<file path="config.mk">
export PLATFORM = ihp-sg13g2
export DESIGN_NAME = minmax_queue
export DESIGN_NICKNAME = d
export VERILOG_FILES = /design/src/rtl/minmax_queue.sv
export SDC_FILE = /design/constraint.sdc
export NUM_CORES = 1
export LEC_CHECK = 0
export BUFFER_PORTS_ARGS = -buffer_cell sg13g2_buf_4
export CORE_UTILIZATION = 64
export DETAILED_ROUTE_END_ITERATION = 7
export PLACE_DENSITY = 0.93
export SYNTH_ARGS = -nofsm -noshare
export SYNTH_HDL_FRONTEND = slang
export SYNTH_SLANG_ARGS = --single-unit
</file>
<file path="constraint.sdc">
create_clock -name clk -period 8.4 [get_ports clk]
set_input_delay 0.84 -clock clk [delete_from_list [all_inputs] [get_ports clk]]
set_output_delay 0.84 -clock clk [all_outputs]
set_load 0.01 [all_outputs]
</file>
<file path="src/rtl/minmax_queue.sv">
// -----------------------------------------------------------------------------
// minmax_queue
//
// Small priority store holding up to DEPTH unsigned elements. Each element
// sits in its own slot. The pop side always shows the largest element
// (MINMAX_=0) or the smallest element (MINMAX_=1) among the valid slots.
// When several valid slots hold the same value, the lowest slot index wins.
// A push writes into the lowest-index free slot. A pop frees the slot that
// is currently selected.
//
// Parameters
//   MINMAX_ : 0 = maximum first, 1 = minimum first
//   DEPTH   : number of slots (>= 2)
//   DATA    : element width in bits
//   OUT     : slot index width (derived)
//   CNT     : occupancy count width (derived)
//
// Ports
//   clk        : clock; all state changes on the rising edge
//   reset      : synchronous, active-high; clears every slot and the count
//   push_valid : producer offers push_data
//   push_ready : high while the store is not full
//   push_data  : element to insert
//   pop_valid  : high while the store is not empty
//   pop_ready  : consumer takes pop_data this cycle
//   pop_data   : selected element (0 when empty)
//   pop_idx    : slot holding pop_data (0 when empty)
//   count      : number of valid slots
//   full       : count == DEPTH
//   empty      : count == 0
// -----------------------------------------------------------------------------
module minmax_queue #(
  parameter int MINMAX_ = 0,
  parameter int DEPTH   = 8,
  parameter int DATA    = 8,
  parameter int OUT     = $clog2(DEPTH),
  parameter int CNT     = $clog2(DEPTH + 1)
) (
  input  logic            clk,
  input  logic            reset,
  input  logic            push_valid,
  output logic            push_ready,
  input  logic [DATA-1:0] push_data,
  output logic            pop_valid,
  input  logic            pop_ready,
  output logic [DATA-1:0] pop_data,
  output logic [OUT-1:0]  pop_idx,
  output logic [CNT-1:0]  count,
  output logic            full,
  output logic            empty
);

  // Slot storage and occupancy
  logic [DATA-1:0]  slot_data_q [DEPTH];
  logic [DEPTH-1:0] slot_vld_q;
  logic [DEPTH-1:0] slot_vld_d;
  logic [CNT-1:0]   count_q;
  logic [CNT-1:0]   count_d;

  // Selection results and free-slot search
  logic            sel_found;
  logic [DATA-1:0] sel_data;
  logic [OUT-1:0]  sel_idx;
  logic [OUT-1:0]  free_idx;

  logic push_fire;
  logic pop_fire;

  // True when candidate a should replace the current best b. The comparison
  // is strict, so an equal value found later never displaces an earlier
  // (lower-index) slot. This gives lowest-index tie resolution.
  function automatic logic better(input logic [DATA-1:0] a,
                                  input logic [DATA-1:0] b);
    if (MINMAX_ == 0) begin
      better = (a > b);
    end else begin
      better = (a < b);
    end
  endfunction

  // Status flags depend only on registered state. Because of this,
  // push_ready has no path from pop_ready.
  assign full       = (count_q == CNT'(DEPTH));
  assign empty      = (count_q == '0);
  assign count      = count_q;
  assign push_ready = ~full;
  assign pop_valid  = ~empty;

  assign push_fire = push_valid & push_ready;
  assign pop_fire  = pop_valid & pop_ready;

  // Combinational selection over valid slots only. An invalid slot never
  // takes part, so its stale contents cannot win.
  always_comb begin
    sel_found = 1'b0;
    sel_data  = '0;
    sel_idx   = '0;
    for (int i = 0; i < DEPTH; i++) begin
      if (slot_vld_q[i] && (!sel_found || better(slot_data_q[i], sel_data))) begin
        sel_found = 1'b1;
        sel_data  = slot_data_q[i];
        sel_idx   = OUT'(i);
      end
    end
  end

  assign pop_data = sel_data;
  assign pop_idx  = sel_idx;

  // Lowest-index free slot. The scan runs from the top down, so the last hit
  // is the lowest index. The result is only used when push_fire is set, and
  // push_fire implies at least one free slot.
  always_comb begin
    free_idx = '0;
    for (int i = DEPTH - 1; i >= 0; i--) begin
      if (!slot_vld_q[i]) begin
        free_idx = OUT'(i);
      end
    end
  end

  // Next valid vector. Both the free slot and the popped slot come from
  // pre-edge state. A push needs a free slot and a pop needs a valid one,
  // so the two can never name the same slot.
  always_comb begin
    slot_vld_d = slot_vld_q;
    if (pop_fire) begin
      slot_vld_d[sel_idx] = 1'b0;
    end
    if (push_fire) begin
      slot_vld_d[free_idx] = 1'b1;
    end
  end

  always_comb begin
    count_d = count_q;
    case ({push_fire, pop_fire})
      2'b10:   count_d = count_q + 1'b1;
      2'b01:   count_d = count_q - 1'b1;
      default: count_d = count_q;
    endcase
  end

  always_ff @(posedge clk) begin
    if (reset) begin
      slot_vld_q <= '0;
      count_q    <= '0;
      for (int i = 0; i < DEPTH; i++) begin
        slot_data_q[i] <= '0;
      end
    end else begin
      slot_vld_q <= slot_vld_d;
      count_q    <= count_d;
      if (push_fire) begin
        slot_data_q[free_idx] <= push_data;
      end
    end
  end

endmodule
</file>
Word level (Yosys, flattened, before mapping)

Memories as Yosys holds them, arrays and structs flattened.
Cells that the tools add are included.

Register bits after elaboration: 12
RAM bits: 64
Bits of input ports: 12
Output and inout port bits: 19
Logic and storage cells: 97
Memories kept: 1

Memories:

| name        | depth | bits a word | rd ports | clocked after Yosys merged registers in | wr ports | line | RTL |
|---|---|---|---|---|---|---|---|
| slot_data_q | 8     | 8           | 8        | 0                                       | 8        | 54   | `logic [DATA-1:0] slot_data_q [DEPTH];` |

Add/sub/neg operators: 2
Magnitude comparators: 11
Eq/ne operators: 3
Mux-type cells: 45
Bitwise logic cells: 7
Reductions and logical operators: 26

Operator list:

| operator            | count |
|---|---|
| $mux 8              | 11 |
| $gt 8x8->1          | 7 |
| $mux 3              | 15 |
| $mux 1              | 16 |
| $logic_and 1x1->1   | 9 |
| $and 8x8->8         | 1 |
| $lt 3x4->1 const B  | 2 |
| $not 8->8           | 1 |
| $or 8x8->8          | 1 |
| $pmux 4 s2          | 1 |
| $reduce_or 8->1     | 1 |
| $logic_not 1->1     | 7 |
| $logic_or 1x1->1    | 7 |
| $demux 1 s3         | 2 |
| $ge 3x1->1 const B  | 2 |
| $add 4x1->4 const B | 1 |
| $eq 4x4->1 const B  | 1 |
| $logic_not 4->1     | 1 |
| $sub 4x1->4 const B | 1 |
| $and 1x1->1         | 2 |
| $eq 2x1->1 const B  | 1 |
| $eq 2x2->1 const B  | 1 |
| $not 1->1           | 2 |
| $reduce_bool 2->1   | 1 |

Longest topological paths before layout

Gate-level depths: netlist of run 1.
An unclocked memory read counts as a cell.

Depth in word-level cells: 39
Depth in mapped cells: 49
Gate-level depth less buffers: 34

Worst setup path after synthesis of run 1

Ideal clock, no wire load.

Path kind: reg-to-output
Start point: memory slot_data_q[1][7]
End point: output port pop_data[0]
Data arrival time: 5.730 ns
Required time: 7.560 ns
Slack: 1.830 ns
Cell stages (with the launch flop): 49
Path buffers: 15
Cell sequence: dfrbpq_1 > buf_8 > or2_1 > a221oi_1 > and4_2 > a21oi_2 > o21ai_1 > buf_4 > buf_8 > mux2_1 > a21o_1 > buf_8 > a221oi_1 > buf_2 > nor2_1 > a22oi_1 > buf_2 > nand4_1 > (+13 left out) > o21ai_1 > a221oi_1 > or2_1 > buf_8 > a22oi_1 > or4_1 > a221oi_1 > o21ai_1 > a221oi_1 > buf_4 > buf_8 > mux2_1 > a21oi_1 > o21ai_1 > a221oi_1 > or4_1 > buf_2 > mux2_1

RTL lines:

| element            | line | RTL |
|---|---|---|
| start: declaration | 54   |  |
| end: declaration   | 46   | `output logic [DATA-1:0] pop_data,` |

==> results.yml, run 1 <==
sta:
  fin_crit_ps: 8240
  finClkSkew_ps: 5.48
  worst_pin_slew_ps: 474
  max_clock_freq_mhz: 121
  fanout_violations: 1
  relSlewSlack_pct: 81.1
  setup_violations: 0
  hold_viol_final: 0
  holdWs_ps: 322
  setup_tns_ps: 0
  maxSlewViolCount: 0
  final.period_utilization_pct: 98.2
clocking:
  cts_tree: "built"
  cts_buffers: 17
  path_clk_slew_ps: 30
  clockBufferDepth: 2
  cts-htree-levels: 4
  cts-root-buf: "buf_8"
  clkSinkCount: 76
  clk_latency_ps: 300
layout:
  layout-drive-gt1-share_pct: 8.58
  final_area_um2: 14600
  final_cell_mix: "inv_1, a22oi_1, o21ai_1"
  n_fill_cell: 809
  diodes: 0
  syn_to_final_growth_pct: 11.8
  finalNetCount: 1164
  layout_commonest_cell: "inv_1"
detailed_routing:
  drtPass1Iterations: 5
  vias_per_cell: 7.47
  wl_per_cell_um: 28.9
  wl_um: 33400
  drt_iter0_drc: 962
  wl_metal3_um: 13800
  ant_nets: 0
  wl_metal2_um: 14800
  vias: 8618
  drc_errors: 0
  metal4_length_um: 4600
grt:
  grt_start_max_net_pins: 17
  grt_pass1_vias: 7560
  antenna_found_initial: 0
  grt_pass1_wl_um: 50800
  grt-ovfl-total: 0
  grt_usage_pct: 13.8
synthesis:
  yosysUniqueCellTypes: 39
  synthMuxAreaShare_pct: 6.28
  synth_compound_area_share_pct: 24.3
  synth_area_um2: 13100
  synth.avg_cell_area_um2: 12.6
  ys_seq_area_share_pct: 28.4
  yosysTopAreaCell: "dfrbpq_1"
  ys_warn_count: 1
  synth_area_leaders: "dfrbpq_1, a22oi_1, mux2_1"
  yosys_register_bits: 76
  synth_xor_xnor_area_share_pct: 3.11
  synth_comb_area_leader: "simple AND/OR/NAND/NOR gates"
  synth_top_area_share_pct: 28.4
  synthSimpleGateAreaFrac_pct: 24.8
  syn_inst: 1035
power_and_ir_drop:
  p_total_w: 0.00115
  ir_drop_mv: 0.958
  power_leakage_nw: 446
  p_per_area_nw_per_um2: 78.7
die:
  fp.dieW_um: 178
  coreArea_um2: 19900
  row_count: 37
  start_util_pct: 65.7
  die-area_um2: 31700
  tap_cells: 0
  fp.dieH_um: 178
  io_pins: 31
placement:
  gp_congestion: 0.555
  dpl-instance-area_um2: 13500
  portBuffers: 30
  hpwlAfterDp_um: 22700
run_status:
  violations: "max-fanout violations"
  status: "complete, but fails checks"
job:
  drv_cap: 0
critical_path:
  critPathCaptureType: "output pin"
  cpMostUsedCell: "o21ai_1"
  cpPeakStageDelay_ps: 280
  critical-path-slowest-cell: "o21ai_1"
  cp.required_ps: 7560
  worstPathMaxFanout: 8
  critPathKind: "reg2out"
  cp_data_arrival_time_ps: 7400
  critPathLaunchType: "flop"
min_path:
  min_path_type: "reg2reg"
## routing by layer
metal	global-route usage [%]	share of wire, %	vias to the layer above
Metal1	-	-	3823
Metal2	35.5	44	3965
Metal3	20.5	41	809
Metal4	1.09	14	21
Metal5	0	0.46	-
## per-stage QoR
step,cells,util [%],setup WS [ps]
finish,1154,73.4,155
global route,1154,73.4,-178
CTS,1124,72.0,17.9
detailed placement,1093,67.5,11.4
global placement,1093,67.5,435
floorplan,1110,-,1830
## registers in the layout (all words and copies together) (netlist names)
| signal | cells |
|---|---|
| slot_vld_q | 8 |
| slot_data_q | 64 |
| count | 4 |
## report_power, final
group / internal, W / switching, W
combinational: 0.0000861 / 0.000142
clock: 0.000286 / 0.000125
sequential: 0.000503 / 0.00000973
## worst paths after layout
| check | from | end | slack [ps] | depth (start not counted) |
|---|---|---|---|---|
| max reg2reg | slot_data_q[1][7] | slot_vld_q[0] | 1070 | 44 |
| max | slot_data_q[1][7] | pop_data[3] | 160 | 44 |
| min reg2reg | slot_data_q[3][1] | slot_data_q[3][1] | 320 | 2 |
| min | slot_data_q[3][1] | slot_data_q[3][1] | 320 | 2 |
## cell usage after synthesis
library cell and n:
mux2_2 3, nor2_1 64, buf_8 10, nand2_2 4
and2_1 22, or2_1 13, and3_1 9, nand3_1 21
nand2b_1 30, and4_2 1, inv_1 129, or3_1 9
a21o_1 14, xnor2_1 26, a21oi_2 7, nor3_1 20
nand3b_1 3, nand2_1 70, xor2_1 2, nor4_1 20
mux2_1 42, or4_1 9, nand4_1 22, a22oi_1 90
and4_1 5, nor2_2 2, nor2b_1 21, a221oi_1 30
tiehi 1, nor4_2 2, buf_4 11, a21o_2 1
nor3_2 4, buf_1 63, o21ai_1 82, a21oi_1 80
dfrbpq_1 76, buf_2 16, inv_4 1
## cells by family after synthesis
| group | Yosys count |
|---|---|
| and+or+nand+nor | 351 |
| AOI/OAI and AO/OA | 304 |
| buffers and inverters | 230 |
| DFF | 76 |
| muxes | 45 |
| xor gates and xnor gates | 28 |
| other | 1 |
## layout make-up
| cell class | instances | area (um^2) | area share [%] |
|---|---|---|---|
| flip-flops and latches | 76 | 3720 | 25.5 |
| tie cells | 76 | 552 | 3.77 |
| inverters | 130 | 713 | 4.87 |
| repair buffers | 123 | 1170 | 7.97 |
| clock buffers | 17 | 749 | 5.12 |
| multi-input cells | 728 | 7710 | 52.7 |
| clock inverters | 4 | 21.8 | 0.149 |
## critical path: cells and delay by family, from the launching register on
family                    cells  cell delay (ps)
muxes                         4              830
buffers and inverters        11             1490
xor gates and xnor gates      1              250
DFF                           1              240
AOI/OAI and AO/OA            17             2670
and+or+nand+nor              11             1610
## repair_timing
action | in CTS | in global routing
setup buffers | 10 | 30
setup endpoints to repair | 11 | 11
endpoints found under the hold margin | 0 | 0
pin swaps | 4 | 15
resized for setup | 2 | 14
hold buffers | 0 | 0
Note: power is estimated with default switching activity, not from simulation.
==> inputs of run 2 (changes only) <==
- CORE_UTILIZATION: 64 -> 28
- PLACE_DENSITY: 0.93 -> 0.52
- TNS_END_PERCENT: unset -> 100
==> run 2 against run 1 <==
  * The run still ends with max-fanout violations unresolved
  * Hold slack got worse by 22 ps
  * Setup slack improved by 280 ps
  * Utilization fell by 41 points
  * Global-route usage fell by 6.9 points
  * Combinational power fell by 4%
==> results.yml, run 2 (synthesis results as in run 1) <==
sta:
  max_clock_freq_mhz: 126
  final.period_utilization_pct: 94.8
  relSlewSlack_pct: 79.6
  finClkSkew_ps: 16.0
  setup_violations: 0
  hold_viol_final: 0
  worst_pin_slew_ps: 512
  fanout_violations: 1
  worst_slack_ps: 436
  holdWs_ps: 301
  maxSlewViolCount: 0
  fin_crit_ps: 7960
detailed_routing:
  wl_metal2_um: 15700
  drtPass1Iterations: 4
  wl_metal3_um: 15700
  vias: 7589
  vias_per_cell: 6.57
  ant_nets: 0
  drc_errors: 0
  metal4_length_um: 1550
  wl_um: 32900
  highest_layer: "Metal4"
  drt_iter0_drc: 575
  wl_per_cell_um: 28.5
clocking:
  cts_buffers: 17
  clk_latency_ps: 310
  clockBufferDepth: 2
  path_clk_slew_ps: 30
  cts-root-buf: "buf_8"
  clkSinkCount: 76
  cts_tree: "built"
  cts-htree-levels: 4
grt:
  antenna_found_initial: 0
  grt_pass1_wl_um: 50300
  grt_usage_pct: 6.92
  grt_start_max_net_pins: 17
  grt-ovfl-total: 0
  grt_pass1_vias: 7488
die:
  fp.dieH_um: 251
  tap_cells: 0
  die-area_um2: 63100
  start_util_pct: 28.7
  io_pins: 31
  coreArea_um2: 45600
  row_count: 56
  fp.dieW_um: 251
critical_path:
  critical-path-slowest-cell: "dfrbpq_1"
  critPathLaunchType: "flop"
  cpMostUsedCell: "buf_1"
  worstPathMaxFanout: 8
  reg2reg_depth: 42
  cpPeakStageDelay_ps: 280
  critPathCaptureType: "output pin"
  reg2reg_slack_ps: 1360
  cp.required_ps: 7560
  critPathKind: "reg2out"
  cp_data_arrival_time_ps: 7120
run_status:
  status: "complete, but fails checks"
  violations: "max-fanout violations"
layout:
  layout_commonest_cell: "inv_1"
  finalNetCount: 1165
  largest_reg_flops: 64
  syn_to_final_growth_pct: 11.6
  final_area_um2: 14600
  top_register: "slot_data_q"
  layout-drive-gt1-share_pct: 7.97
  fin_util_pct: 32.0
  instances_no_fill: 1155
  final_cell_mix: "inv_1, a22oi_1, buf_1"
  diodes: 0
placement:
  dp.cells: 1101
  dpl-instance-area_um2: 13500
  hpwlAfterDp_um: 25200
  portBuffers: 30
  dpl_worst_slack_ps: 329
  gp_congestion: 0.500
power_and_ir_drop:
  ir_drop_mv: 2.52
  power_leakage_nw: 1990
  p_per_area_nw_per_um2: 78.8
min_path:
  whs_path_depth: 2
  min_path_type: "reg2reg"
job:
  drv_cap: 0
==> run 2: worst paths after layout <==
kind	from	to
min	slot_data_q[2][0]	slot_data_q[2][0]
max	slot_vld_q[0]	pop_data[0]
min reg2reg	slot_data_q[2][0]	slot_data_q[2][0]
max reg2reg	slot_vld_q[0]	slot_vld_q[0]
==> run 2: metal layers <==
layer,vias up,GRT usage [%]
Metal1,3822,-
Metal3,242,12.0
Metal4,0,0.0687
Metal5,-,0
Metal2,3525,15.9
==> run 2: power breakdown <==
| group | switching (W) | internal, W |
|---|---|---|
| clock network | 0.000135 | 0.000286 |
| registers | 0.00000860 | 0.000502 |
| logic | 0.000134 | 0.0000838 |
| total | 0.000278 | 0.000873 |
==> run 2: repair_timing <==
item / in CTS / in global routing
endpoints found under the setup margin: 4 / 11
setup buffers: 2 / 31
hold buffers: 0 / 0
pin swaps: 2 / 17
gates resized for setup: 0 / 17
==> run 2: layout make-up <==
| cell class | count | area [um^2] |
|---|---|---|
| tie | 76 | 552 |
| timing repair buffer | 124 | 1160 |
| clock buffer | 17 | 749 |
| inverter | 130 | 713 |
| sequential | 76 | 3720 |
| fill | 3116 | 31000 |
| clock inverter | 4 | 21.8 |
| multi-input combinational | 728 | 7700 |
==> run 2: worst max-delay path: cells and delay by family (launching register included) <==
family	cells	cell delay, ps
compound gates	15	2390
simple gates	12	1540
buf+inv	9	1350
mux	5	1070
flops	1	280
xor+xnor	1	170
==> run 2: through the flow <==
| stage | power, W | setup TNS [ps] |
|---|---|---|
| after floorplan | 0.000681 | 0 |
| after global placement | 0.000722 | 0 |
| after detailed placement | 0.000721 | 0 |
| after CTS | 0.00115 | 0 |
| after global routing | 0.00120 | -1160 |
| final | 0.00115 | 0 |
==> inputs of run 3 (changes only) <==
- PLACE_DENSITY: 0.52 -> 0.48
==> run 3 against run 2 <==
  * The flow still finishes with violations (max-fanout violations)
  * Routed wire length is 0.35% higher
  * Clock power is 0.9% lower
  * Global-route usage is 0.11 points higher
  * Maximum frequency hardly changed
  * Register-to-register slack better by 40 ps
  * Die area stayed put
  * Non-clock buffer count is 2 lower
  * Count of clock-buffer cells in the layout stayed put
  * Sequential share of layout area is 0.067 points higher
  * Utilization is 0.084 points lower
  * Largest power group unchanged
  * Critical path type unchanged
  * Clock skew is 13 ps lower
  * Sequential cell count stayed put
==> results.yml, run 3 (synthesis results as in run 1) <==
placement:
  gp_congestion: 0.488
  dpl-instance-area_um2: 13500
  hpwlAfterDp_um: 25800
  portBuffers: 30
critical_path:
  critPathLaunchType: "flop"
  cpMostUsedCell: "buf_2"
  cpPeakStageDelay_ps: 270
  critPathKind: "reg2out"
  critPathCaptureType: "output pin"
  cp.required_ps: 7560
  worstPathMaxFanout: 8
  path_delay_family: "compound AO/OA/AOI/OAI gates"
  critical-path-slowest-cell: "and4_2"
  cp_data_arrival_time_ps: 7120
  path_buf_inv: 12
clocking:
  cts-root-buf: "buf_8"
  cts_tree: "built"
  cts_buffers: 17
  path_clk_slew_ps: 30
  cts-htree-levels: 4
  clkSinkCount: 76
  clockBufferDepth: 2
  hold_buffers: 0
  clk_latency_ps: 300
sta:
  final.period_utilization_pct: 94.8
  finClkSkew_ps: 3.40
  relSlewSlack_pct: 81.4
  worst_pin_slew_ps: 467
  fin_crit_ps: 7960
  holdWs_ps: 298
  fanout_violations: 1
  hold_viol_final: 0
  max_clock_freq_mhz: 126
  setup_violations: 0
  maxSlewViolCount: 0
die:
  fp.dieH_um: 251
  tap_cells: 0
  io_pins: 31
  coreArea_um2: 45600
  die-area_um2: 63100
  start_util_pct: 28.7
  row_count: 56
  fp.dieW_um: 251
grt:
  grt_start_max_net_pins: 17
  grt_pass1_vias: 7538
  grtUsagemetal3_pct: 12.2
  grt_pass1_wl_um: 51100
  grt_use_metal4_pct: 0.117
  grt_usage_pct: 7.02
  antenna_found_initial: 0
  busiest_layer: "Metal2"
  metal2_usage_pct: 16.1
  grt-ovfl-total: 0
layout:
  largest_reg_flops: 64
  syn_to_final_growth_pct: 11.3
  diodes: 0
  top_register: "slot_data_q"
  layout.area.seq_um2: 3720
  finalNetCount: 1163
  layout_commonest_cell: "inv_1"
  layout-drive-gt1-share_pct: 8.33
  final_cell_mix: "inv_1, a22oi_1, o21ai_1"
  n_fill_cell: 3161
  multi_input_area_um2: 7690
  final_area_um2: 14600
detailed_routing:
  drc_errors: 0
  vias: 7507
  wl_um: 33000
  drt_iter0_drc: 428
  vias_per_cell: 6.51
  ant_nets: 0
  drtPass1Iterations: 4
  wl_per_cell_um: 28.6
min_path:
  min_path_type: "reg2reg"
power_and_ir_drop:
  ir_drop_mv: 2.29
  power_leakage_nw: 1980
  p_per_area_nw_per_um2: 78.8
job:
  drv_cap: 0
run_status:
  violations: "max-fanout violations"
  status: "complete, but fails checks"
run 3: cell types whose count changed in the layout (fill, tap and decap cells not counted):
cell / before / now
or2_1: 12 / 13
mux2_2: 3 / 6
buf_1: 83 / 77
buf_8: 2 / 1
buf_4: 31 / 30
nand2_2: 5 / 4
or2_2: 1 / 0
mux2_1: 42 / 39
nand2_1: 69 / 70
nor4_1: 18 / 19
nor4_2: 4 / 3
buf_2: 9 / 15
run 3: stage by stage:
step | util [%] | cells | total power [W] | setup TNS (ps) | worst slack [ps]
final | 31.9 | 1153 | 0.00115 | 0 | 438
after global routing | 31.9 | 1153 | 0.00120 | -106 | -48.5
after CTS | 31.5 | 1130 | 0.00115 | 0 | 14.6
after detailed placement | 29.7 | 1103 | 0.000720 | 0 | 24.8
after global placement | 29.7 | 1103 | 0.000721 | 0 | 130
after floorplan | - | 1110 | 0.000681 | 0 | 1830
run 3: worst register-to-register path, delay by kind of cell (launching register included):
family          cells  stage delay (ps)
simple gates       13             2170
buf+inv            11             1450
compound gates     17             2250
xor+xnor            1              190
flops               1              240
mux                 3              560
run 3: area by class of cell:
type	instances	area share, %
Sequential cell	76	25.5
Timing Repair Buffer	122	7.76
Tie cell	76	3.78
Clock inverter	4	0.149
Multi-Input combinational cell	728	52.7
Inverter	130	4.89
Clock buffer	17	5.14
run 3: worst paths after layout:
path                                        start           endpoint  slack [ps]  depth (start not counted)
worst min-delay path            slot_data_q[3][1]  slot_data_q[3][1]         300                          2
worst max-delay path            slot_data_q[1][7]        pop_data[1]         440                         46
worst max register to register  slot_data_q[1][7]      slot_vld_q[0]        1400                         45
worst min register to register  slot_data_q[3][1]  slot_data_q[3][1]         300                          2
run 3: routing by layer:
layer,wire length (um),part of all wire [%],up-vias
Metal3,15900,48,187
Metal4,927,2.8,3
Metal5,31,0.094,-
Metal2,16100,49,3500
Metal1,-,-,3817
run 3: power breakdown:
part	internal, W	total [W]	switching [W]
Sequential	0.000502	0.000511	0.00000824
Clock	0.000286	0.000420	0.000132
Combinational	0.0000848	0.000217	0.000132
run 3: what timing repair did:
item | in CTS | in global routing
pin swaps | 2 | 18
setup buffers | 6 | 23
setup endpoints to repair | 11 | 11
resized for setup | 0 | 19
endpoints found under the hold margin | 0 | 0
